[src/rtl/impact_sram_seq.sv]
// impact_sram_seq
//   Array-side access sequencer for the IMPACT SRAM test chip. Byte-serial
//   pad data is assembled into a write word; each write or read request runs
//   precharge -> wordline -> (sense) on the macro. Read words are returned
//   byte-wise on Data_Out.
//
//   Optional feature macro: IMPACT_SEQ_TRUNC_EN (adds Trunc_Enable, which
//   shortens the wordline phase to one cycle for margin characterization).
//
// Ports
//   clk, rst          clock, asynchronous active-high reset
//   Data_In[7:0]      pad write byte, loaded when Data_In_Enable (IDLE only)
//   Data_In_Enable    load Data_In into write-buffer lane Byte_Select
//   Byte_Select[1:0]  lane for loading, byte-mode masking and read-out
//   Byte_Mode_Enable  write only the Byte_Select lane
//   WriteEnable       write request (sampled in IDLE)
//   ReadEnable        read request (sampled in IDLE)
//   addr              row address, sampled with the request
//   Trunc_Enable      (IMPACT_SEQ_TRUNC_EN only) one-cycle wordline
//   PreCharge         bitline precharge
//   WL_enable         wordline pulse
//   wl_addr           latched row address
//   bl_data           write buffer to the bitline drivers
//   byte_we           per-lane write-driver enable
//   sense_en          sense-amp fire
//   sense_data        sense-amp outputs
//   Data_Out[7:0]     registered read byte
//   data_out_valid    read word held in the read register
//   busy              sequence in progress
//   dbg_state[1:0]    FSM state (0 IDLE, 1 PRE, 2 WL, 3 SENSE)
//
// Handshake: WriteEnable/ReadEnable are level requests. A request is taken on
// any rising edge where the FSM is IDLE (busy low); busy high means not ready
// and requests seen then are dropped, not queued. Write wins over read.
module impact_sram_seq #(
    parameter int WORD_W  = 32,
    parameter int ADDR_W  = 4,
    parameter int PRE_CYC = 2,
    parameter int WL_CYC  = 3
) (
    input  logic                  clk,
    input  logic                  rst,
    input  logic [7:0]            Data_In,
    input  logic                  Data_In_Enable,
    input  logic [1:0]            Byte_Select,
    input  logic                  Byte_Mode_Enable,
    input  logic                  WriteEnable,
    input  logic                  ReadEnable,
    input  logic [ADDR_W-1:0]     addr,
`ifdef IMPACT_SEQ_TRUNC_EN
    input  logic                  Trunc_Enable,
`endif
    output logic                  PreCharge,
    output logic                  WL_enable,
    output logic [ADDR_W-1:0]     wl_addr,
    output logic [WORD_W-1:0]     bl_data,
    output logic [WORD_W/8-1:0]   byte_we,
    output logic                  sense_en,
    input  logic [WORD_W-1:0]     sense_data,
    output logic [7:0]            Data_Out,
    output logic                  data_out_valid,
    output logic                  busy,
    output logic [1:0]            dbg_state
);

    localparam int NB      = WORD_W / 8;
    localparam int CNT_MAX = (PRE_CYC > WL_CYC) ? PRE_CYC : WL_CYC;
    localparam int CNT_W   = (CNT_MAX > 1) ? $clog2(CNT_MAX) : 1;

    typedef enum logic [1:0] {
        IDLE  = 2'd0,
        PRE   = 2'd1,
        WL    = 2'd2,
        SENSE = 2'd3
    } state_t;

    state_t            state;
    logic [CNT_W-1:0]  cnt;        // cycles remaining in the current phase, minus one
    logic              op_write;   // latched operation type
    logic [NB-1:0]     we_mask;    // write-lane mask latched at request time
    logic [WORD_W-1:0] rd_reg;
    logic [1:0]        lane_sel;
`ifdef IMPACT_SEQ_TRUNC_EN
    logic              trunc_q;
`endif

    assign dbg_state = state;

    // Out-of-range lane selects fall back to lane 0.
    always_comb begin
        lane_sel = 2'd0;
        if (int'(Byte_Select) < NB) lane_sel = Byte_Select;
    end

    always_ff @(posedge clk or posedge rst) begin
        if (rst) begin
            state          <= IDLE;
            cnt            <= '0;
            op_write       <= 1'b0;
            we_mask        <= '0;
            rd_reg         <= '0;
            PreCharge      <= 1'b0;
            WL_enable      <= 1'b0;
            wl_addr        <= '0;
            bl_data        <= '0;
            byte_we        <= '0;
            sense_en       <= 1'b0;
            Data_Out       <= '0;
            data_out_valid <= 1'b0;
            busy           <= 1'b0;
`ifdef IMPACT_SEQ_TRUNC_EN
            trunc_q        <= 1'b0;
`endif
        end else begin
            case (state)
                IDLE: begin
                    // Buffer loads only in IDLE so bl_data is frozen during a write.
                    if (Data_In_Enable) bl_data[lane_sel*8 +: 8] <= Data_In;
                    if (WriteEnable || ReadEnable) begin
                        state          <= PRE;
                        busy           <= 1'b1;
                        PreCharge      <= 1'b1;
                        cnt            <= CNT_W'(PRE_CYC - 1);
                        wl_addr        <= addr;
                        op_write       <= WriteEnable;
                        we_mask        <= Byte_Mode_Enable ? (NB'(1) << lane_sel) : '1;
                        data_out_valid <= 1'b0;
`ifdef IMPACT_SEQ_TRUNC_EN
                        trunc_q        <= Trunc_Enable;
`endif
                    end
                end
                PRE: begin
                    if (cnt == '0) begin
                        // Precharge drops on the same edge the wordline rises,
                        // so the two are never high together.
                        state     <= WL;
                        PreCharge <= 1'b0;
                        WL_enable <= 1'b1;
                        if (op_write) byte_we <= we_mask;
`ifdef IMPACT_SEQ_TRUNC_EN
                        cnt       <= trunc_q ? '0 : CNT_W'(WL_CYC - 1);
`else
                        cnt       <= CNT_W'(WL_CYC - 1);
`endif
                    end else begin
                        cnt <= cnt - 1'b1;
                    end
                end
                WL: begin
                    if (cnt == '0) begin
                        WL_enable <= 1'b0;
                        byte_we   <= '0;
                        if (op_write) begin
                            state <= IDLE;
                            busy  <= 1'b0;
                        end else begin
                            state    <= SENSE;
                            sense_en <= 1'b1;
                        end
                    end else begin
                        cnt <= cnt - 1'b1;
                    end
                end
                SENSE: begin
                    sense_en       <= 1'b0;
                    rd_reg         <= sense_data;
                    data_out_valid <= 1'b1;
                    state          <= IDLE;
                    busy           <= 1'b0;
                end
                default: state <= IDLE;
            endcase

            // Registered read-out mux; lags lane changes and captures by one cycle.
            Data_Out <= rd_reg[lane_sel*8 +: 8];
        end
    end

endmodule

[config.mk]
export PLATFORM = asap7
export DESIGN_NAME = impact_sram_seq
export DESIGN_NICKNAME = d
export VERILOG_FILES = /design/src/rtl/impact_sram_seq.sv
export SDC_FILE = /design/constraint.sdc
export NUM_CORES = 1
export LEC_CHECK = 0
export BUFFER_PORTS_ARGS = -buffer_cell BUFx2_ASAP7_75t_R
export CORE_UTILIZATION = 55
export CORNER = TC
export CTS_CLUSTER_SIZE = 25
export DETAILED_ROUTE_END_ITERATION = 10
export HOLD_SLACK_MARGIN = 3.0
export PLACE_DENSITY = 0.81
export SYNTH_ARGS = -nofsm -noshare
export SYNTH_HDL_FRONTEND = slang
export SYNTH_SLANG_ARGS = --single-unit
[constraint.sdc]
# times in ps, capacitances in fF
create_clock -name clk -period 460 [get_ports clk]
set_input_delay 23 -clock clk [delete_from_list [all_inputs] [get_ports clk]]
set_output_delay 23 -clock clk [all_outputs]
set_load 2 [all_outputs]
==> impl_metrics.json, run 1 <==
{
  "min_period_ps": 319,
  "cp-startpoint": "dbg_state[0]",
  "vias": 4710,
  "coreArea_um2": 113,
  "slew_viol_final": 0,
  "fin_hold_ws_ps": -5.39,
  "routabilityCongestion": 0.541,
  "netlist_instances": 418,
  "drt_iter0_drc": 101,
  "fmax_mhz": 3140,
  "r2r.worst_path.cells": 4,
  "cts_resized": 0,
  "leakagePower_nw": 52.1,
  "synth-seq-cells": 94,
  "critPathMaxFanout": 39,
  "multiInputGateArea_um2": 22.4,
  "setup_viol": 0,
  "clockRootBuffer": "BUFx4",
  "synth_cell_types": 30,
  "grt_pass1_vias": 4595,
  "dp.cells": 673,
  "reg2reg_to": "rd_reg[16]",
  "yosys_warnings": 1,
  "viasPerCell": 6.04,
  "drt-total-wl_um": 1320,
  "finalPower_w": 0.00116,
  "initial_utilization_pct": 56.8,
  "ir_worst_vdd_mv": 6.69,
  "fin_ws_ps": 141,
  "place_hpwl_um": 906,
  "finalClockSkew_ps": 4.12,
  "die_h_um": 12.8,
  "grt_max_degree": 74,
  "powerDensity_mw_per_mm2": 13800,
  "clk_pin_slew_worst_paths_ps": 26,
  "fin_cells": 780,
  "cts_buffer_depth": 2,
  "ioPinCount": 107,
  "overflow": 0,
  "die-area_um2": 164,
  "rrSetupSlack_ps": 141,
  "syn2layout_area_growth_pct": 30.3,
  "timing.final.crit_share_pct": 69.3,
  "dpl_worst_slack_ps": 155,
  "crit_path_start_kind": "flop",
  "worstPathArrival_ps": 367,
  "clkSinkCount": 94,
  "postCtsSetupRepairBufs": 0,
  "worst_pin_slew_ps": 237,
  "layout-drive-gt1-share_pct": 42.0,
  "rsz0062_at_grt": "false",
  "cts_max_level": 3,
  "insertion_delay_ps": 65,
  "relSlewSlack_pct": 25.8,
  "diodes": 0,
  "synth_seq_area_share_pct": 55.5,
  "drc": 0,
  "synth_area_um2": 64.2,
  "nets": 749,
  "n_fill_cell": 534,
  "die_w_um": 12.8,
  "r2r_start": "dbg_state[0]",
  "drt-pass1-iter-count": 4,
  "failed_checks": "negative hold slack",
  "wl_per_cell_um": 1.69,
  "port_buffers": 106,
  "path_class": "reg -> reg",
  "cts_tree": "done",
  "regArea_um2": 35.6,
  "avgSynthCellArea_um2": 0.154,
  "grt_usage_pct": 10.2,
  "hold_viol": 10,
  "tns_ps": 0,
  "outcome": "finished, violations left",
  "drv_cap": 0,
  "min_path_type": "in -> async",
  "grt_pass1_wl_um": 2180,
  "rows": 39,
  "antenna_left": 0,
  "cts-hold-fix-buffers": 91,
  "cp-end-kind": "flop",
  "cts_buffers": 9,
  "required_ps": 508
}
placed cells by master, fill, tap and decap left out:
master         n
OAI22x1        5
AOI22x1        1
BUFx2        200
TIEHIx1       94
AO22x1         4
BUFx8          1
BUFx3          2
INVx3          4
BUFx6f         1
OA21x2        39
OAI21x1       11
AO21x1        39
AO21x2         8
INVx1         65
AND4x1         4
AND2x4         1
INVx4          1
BUFx4          9
INVx2          1
AOI21x1        5
OR2x2         13
OR4x1          1
OR3x1          3
OA211x2       13
XOR2x2         1
DFFASRHQNx1   94
AND3x1         3
AND2x2         1
NOR2x1        33
NAND2x1       45
how the worst max path moves through the flow:
stage / endpoint / slack, ps
final: rd_reg[16] / 141
after global routing: rd_reg[16] / 137
after CTS: rd_reg[16] / 149
after detailed placement: rd_reg[17] / 155
after global placement: rd_reg[8] / 162
after floorplan: Data_Out[0] / 189
stage by stage:
step	util, %	hold WS, ps	area, um2
global route	73.9	6.34	83.7
floorplan	-	30.9	68.3
finish	73.9	-5.39	83.7
global placement	66.7	50.2	75.5
CTS	73.9	5.39	83.7
detailed placement	66.7	50.3	75.5
cell usage after synthesis (all sizes together):
| cell | instances | share of area, % |
|---|---|---|
| AND2 | 2 | 0.36 |
| AOI22 | 1 | 0.23 |
| BUF | 25 | 4.9 |
| XOR2 | 1 | 0.25 |
| AOI21 | 5 | 0.91 |
| AO22 | 4 | 0.82 |
| INV | 68 | 4.7 |
| TIEHI | 1 | 0.068 |
| DFFASRHQN | 94 | 55 |
| OAI22 | 5 | 1.1 |
| OR4 | 1 | 0.16 |
| AND3 | 3 | 0.41 |
| OR2 | 13 | 1.8 |
| OR3 | 3 | 0.41 |
| AND4 | 4 | 0.64 |
| NOR2 | 33 | 4.5 |
| OA21 | 39 | 6.2 |
| OA211 | 13 | 2.4 |
| NAND2 | 45 | 6.1 |
| AO21 | 47 | 6.6 |
| OAI21 | 11 | 2.0 |
power breakdown:
group          switching, W  internal (W)  total (W)
clock network     0.0000776     0.0000517   0.000129
logic              0.000240      0.000274   0.000514
registers         0.0000984      0.000416   0.000515
routing by layer:
layer | routed length [um] | vias to the layer above | global-route usage (%)
M5 | 64 | 2 | 3.84
M7 | 0 | - | 0
M4 | 129 | 77 | 3.25
M6 | 0 | 0 | 0
M2 | 421 | 2536 | 21.3
M1 | - | 1791 | -
M3 | 702 | 304 | 21.9
critical path, stage by stage, from the launching register on:
cell,delay (ps)
DFFASRHQNx1,104
OR2x2,81
BUFx6f,56
NAND2x1,22
OA21x2,25
area by class of cell:
class	count	share of cell area [%]
Sequential cell	94	42.6
Multi-Input combinational cell	230	26.7
Timing Repair Buffer	200	17.5
Tie cell	94	4.91
Inverter	68	3.64
Tap cell	78	2.72
Clock buffer	13	1.57
Clock inverter	3	0.279
cell families (layout without fill, tap and decap cells):
logic type	Yosys count	in the layout	synth area share [%]
other	1	94	0.0681
AOI/OAI and AO/OA	125	125	20.2
and+or+nand+nor	104	104	14.4
buffers and inverters	93	284	9.62
xor gates and xnor gates	1	1	0.250
DFF	94	94	55.5
(Power assumes the default switching activity.)
==> run 2, diff against run 1 <==
clock period = 307 ps   (was 460 ps; I/O delays follow)
==> run 2 against run 1 <==
The run now ends clean; combinational power is 65% higher; via count grew 5.1%; routed wire length is 3.8% higher; flip-flop and latch count did not move; non-clock buffer count is 44 higher; maximum frequency increased by 22%; count of clock-buffer cells in the layout is 1 lower; sequential power rose by 47%; critical path depth rose by 1; critical endpoint is now rd_reg[22].
==> impl_metrics.json, run 2 (synthesized netlist as in run 1, its figures left out) <==
{
  "clkSinkCount": 94,
  "rows": 39,
  "drt_iter0_drc": 134,
  "diodes": 0,
  "worst_pin_slew_ps": 144,
  "path_class": "reg -> reg",
  "grt_pass1_vias": 4682,
  "min_path_type": "in -> reg",
  "coreArea_um2": 113,
  "rsz0062_at_grt": "false",
  "die_h_um": 12.8,
  "pwr-share-comb_pct": 46.4,
  "critPathMaxFanout": 66,
  "layout-drive-gt1-share_pct": 45.4,
  "drc": 0,
  "pwr-share-clk_pct": 12.0,
  "grt_usage_pct": 10.1,
  "nets": 793,
  "intPower_w": 0.00118,
  "p_sw_w": 0.000648,
  "place_hpwl_um": 880,
  "grt_pass1_wl_um": 2160,
  "initial_utilization_pct": 56.8,
  "cts_tree": "done",
  "routabilityCongestion": 0.543,
  "crit_path_start_kind": "flop",
  "mostFrequentLayoutCells": "BUFx2, DFFASRHQNx1, TIEHIx1",
  "wl_per_cell_um": 1.66,
  "powerDensity_mw_per_mm2": 20900,
  "outcome": "completed",
  "port_buffers": 106,
  "switching_share_pct": 35.5,
  "vias": 4950,
  "pwr-share-seq_pct": 41.6,
  "finalPower_w": 0.00182,
  "ioPinCount": 107,
  "min_period_ps": 261,
  "setup_viol": 0,
  "cp-end-kind": "flop",
  "leakagePower_nw": 56.7,
  "viasPerCell": 6.01,
  "required_ps": 356,
  "insertion_delay_ps": 65,
  "clk_pin_slew_worst_paths_ps": 27,
  "timing.final.crit_share_pct": 85.1,
  "drt-total-wl_um": 1370,
  "die_w_um": 12.8,
  "cts_buffer_depth": 2,
  "grt_max_degree": 67,
  "hold_viol": 0,
  "final_common_cell": "BUFx2",
  "finalClockSkew_ps": 4.51,
  "cts_max_level": 3,
  "relSlewSlack_pct": 54.9,
  "worstPathArrival_ps": 310,
  "syn2layout_area_growth_pct": 36.1,
  "fin_ws_ps": 45.8,
  "ir_worst_vdd_mv": 10.0,
  "fmax_mhz": 3830,
  "tns_ps": 0,
  "slew_viol_final": 0,
  "dpl_worst_slack_ps": 77.7,
  "cts_buffers": 9,
  "clockRootBuffer": "BUFx4",
  "die-area_um2": 164,
  "antenna_left": 0,
  "drt-pass1-iter-count": 4,
  "post-route-util_pct": 77.3,
  "drv_cap": 0,
  "cts_resized": 0,
  "overflow": 0
}
[run 2: cell types whose count changed in the layout (fill, tap and decap cells not counted), sizes merged]
cell | before | now
BUF | 213 | 256
INV | 71 | 72
[run 2: final cells by class]
| cell class | count | area, um2 |
|---|---|---|
| Clock buffer | 12 | 1.50 |
| Clock inverter | 4 | 0.321 |
| Fill cell | 510 | 25.7 |
| Inverter | 68 | 3.05 |
| Multi-Input combinational cell | 230 | 22.4 |
| Sequential cell | 94 | 35.6 |
| Tap cell | 78 | 2.27 |
| Tie cell | 94 | 4.11 |
| Timing Repair Buffer | 244 | 18.2 |
[run 2: path summary, 6_finish.rpt]
| kind | startpoint | endpoint | slack [ps] | cells past startpoint |
|---|---|---|---|---|
| worst min-delay path | sense_data[18] | rd_reg[18] | 5 | 4 |
| worst min register to register | PreCharge | PreCharge | 57 | 1 |
| worst max-delay path | dbg_state[1] | rd_reg[22] | 46 | 5 |
| max in group asynchronous | rst | bl_data[21] | 189 | 5 |
| worst max register to register | dbg_state[1] | rd_reg[22] | 46 | 5 |
| min in group asynchronous | rst | bl_data[30] | 13 | 4 |
[run 2: worst max-delay path, stage by stage, from the launching register on]
cell and delay, ps:
DFFASRHQNx1 70, OR2x2 33, BUFx10 33, NAND2x1 31, OA21x2 26, BUFx2 18
[run 2: metrics by stage]
stage | cells | hold slack (ps) | area, um2
3_3_place_gp | 680 | 42.5 | 76.3
4_1_cts | 811 | 3.30 | 86.5
5_1_grt | 824 | 3.29 | 87.4
3_5_place_dp | 680 | 42.6 | 76.3
2_1_floorplan | 511 | 23.2 | 68.3
6_report | 824 | 5.06 | 87.4
[run 2: timing repair]
item / in CTS / in global routing
hold buffers: 115 / 13
endpoints found under the hold margin: 130 / 15
setup buffers: 0 / 0
[run 2: power groups by stage]
stage	Clock [W]	Combinational (W)	Sequential, W
finish	0.000219	0.000847	0.000759
floorplan	0	0.000615	0.000753
global placement	0	0.000754	0.000768
global route	0.000230	0.000886	0.000770
CTS	0.000219	0.000835	0.000759
detailed placement	0	0.000766	0.000770
[run 2: layer usage]
layer | global-route usage [%] | vias to the layer above | wire (um) | share of wire, %
M1 | - | 1879 | - | -
M3 | 21.5 | 339 | 720 | 53
M7 | 0 | - | 0 | 0
M2 | 21.2 | 2649 | 442 | 32
M5 | 4.06 | 0 | 74 | 5.4
M6 | 0 | 0 | 0 | 0
M4 | 2.65 | 83 | 131 | 9.6
==> run 3, diff against run 2 <==
CORE_UTILIZATION = 35   (was 55)
PLACE_DENSITY = default   (was 0.81)
==> run 3 against run 2 <==
Maximum frequency up 1.3%; sequential power about the same; clock skew up 0.35 ps; worst hold slack better by 0.80 ps; first-iteration DRC count down 14%; critical endpoint is now rd_reg[24]; largest cell class unchanged.
==> impl_metrics.json, run 3 (synthesized netlist as in run 1, its figures left out) <==
{
  "outcome": "completed",
  "relSlewSlack_pct": 57.7,
  "timing.final.crit_share_pct": 84.0,
  "finalClockSkew_ps": 4.86,
  "coreArea_um2": 179,
  "ioPinCount": 107,
  "die-area_um2": 242,
  "critPathMaxFanout": 58,
  "drv_cap": 0,
  "clkSinkCount": 94,
  "worst_pin_slew_ps": 135,
  "setup_viol": 0,
  "viasPerCell": 5.67,
  "cp-end-kind": "flop",
  "die_h_um": 15.5,
  "required_ps": 357,
  "drt_iter0_drc": 115,
  "final_common_cell": "BUFx2",
  "fin_ws_ps": 49.2,
  "tns_ps": 0,
  "layout-drive-gt1-share_pct": 46.2,
  "nets": 804,
  "leakagePower_nw": 57.8,
  "ir_worst_vdd_mv": 4.58,
  "rows": 49,
  "wl_per_cell_um": 1.63,
  "cts_buffers": 9,
  "place_hpwl_um": 961,
  "postCtsSetupRepairBufs": 0,
  "antenna_left": 0,
  "clk_pin_slew_worst_paths_ps": 28,
  "min_path_type": "in -> async",
  "cts_max_level": 3,
  "rsz0062_at_grt": "false",
  "hold_viol": 0,
  "wl_m4_um": 108,
  "die_w_um": 15.5,
  "mostFrequentLayoutCells": "BUFx2, DFFASRHQNx1, TIEHIx1",
  "cts-hold-fix-buffers": 133,
  "worstPathArrival_ps": 307,
  "routabilityCongestion": 0.552,
  "overflow": 0,
  "cts_buffer_depth": 2,
  "grt_max_degree": 59,
  "path_class": "reg -> reg",
  "finalPower_w": 0.00187,
  "grt_pass1_vias": 4835,
  "dpl_worst_slack_ps": 78.4,
  "clockRootBuffer": "BUFx4",
  "fin_area_um2": 88.9,
  "drt-total-wl_um": 1390,
  "insertion_delay_ps": 66,
  "port_buffers": 106,
  "cts_resized": 0,
  "cts_tree": "done",
  "fin_hold_ws_ps": 5.86,
  "fmax_mhz": 3880,
  "wl_m3_um": 690,
  "grt_usage_pct": 7.18,
  "vias": 4849,
  "drt-pass1-iter-count": 2,
  "powerDensity_mw_per_mm2": 21000,
  "syn2layout_area_growth_pct": 38.4,
  "crit_path_start_kind": "flop",
  "min_period_ps": 258,
  "drc": 0,
  "slew_viol_final": 0,
  "rrSetupSlack_ps": 49,
  "wl_m2_um": 531,
  "initial_utilization_pct": 36.0,
  "dpl_cell_area_um2": 77.0,
  "grt_pass1_wl_um": 2260,
  "diodes": 0
}
-- run 3: cell count changes in the layout (fill, tap and decap cells not counted), sizes merged --
cell	previous run	this run
BUF	256	268
INV	72	71
-- run 3: worst paths after layout --
kind,cells past startpoint,to,from
max in group asynchronous,5,busy,rst
setup / recovery,5,rd_reg[24],dbg_state[1]
min in group clk,4,bl_data[12],Data_In[4]
setup reg to reg,5,rd_reg[24],dbg_state[1]
hold reg to reg,1,data_out_valid,data_out_valid
hold / removal,4,data_out_valid,rst
-- run 3: power breakdown --
| group | leakage (nW) | internal (W) | total (W) | switching, W |
|---|---|---|---|---|
| clock network | 2.50 | 0.000107 | 0.000232 | 0.000125 |
| logic | 38.3 | 0.000483 | 0.000873 | 0.000390 |
| registers | 17.0 | 0.000624 | 0.000761 | 0.000137 |
-- run 3: area by class of cell --
class,count,area (um2)
Sequential cell,94,35.6
Timing Repair Buffer,255,18.9
Clock buffer,13,1.68
Inverter,68,3.05
Multi-Input combinational cell,230,22.4
Tie cell,94,4.11
Clock inverter,3,0.277
Tap cell,98,2.86
Fill cell,929,89.7
-- run 3: metrics by stage --
stage / utilization [%] / cells
after detailed placement: 43.1 / 702
after floorplan: - / 511
after global routing: 49.8 / 855
after global placement: 43.1 / 702
after CTS: 49.6 / 851
final: 49.8 / 855
-- run 3: critical path, stage by stage, from the launching register on --
cell and delay, ps:
DFFASRHQNx1 73, OR2x2 36, BUFx10 34, NAND2x1 28, OA21x2 25, BUFx2 18
-- run 3: per-layer routing --
metal	part of all wire, %	track usage, %
M7	0	0
M6	0	0
M5	4.3	2.44
M4	7.8	2.36
M3	50	14.8
M2	38	15.5
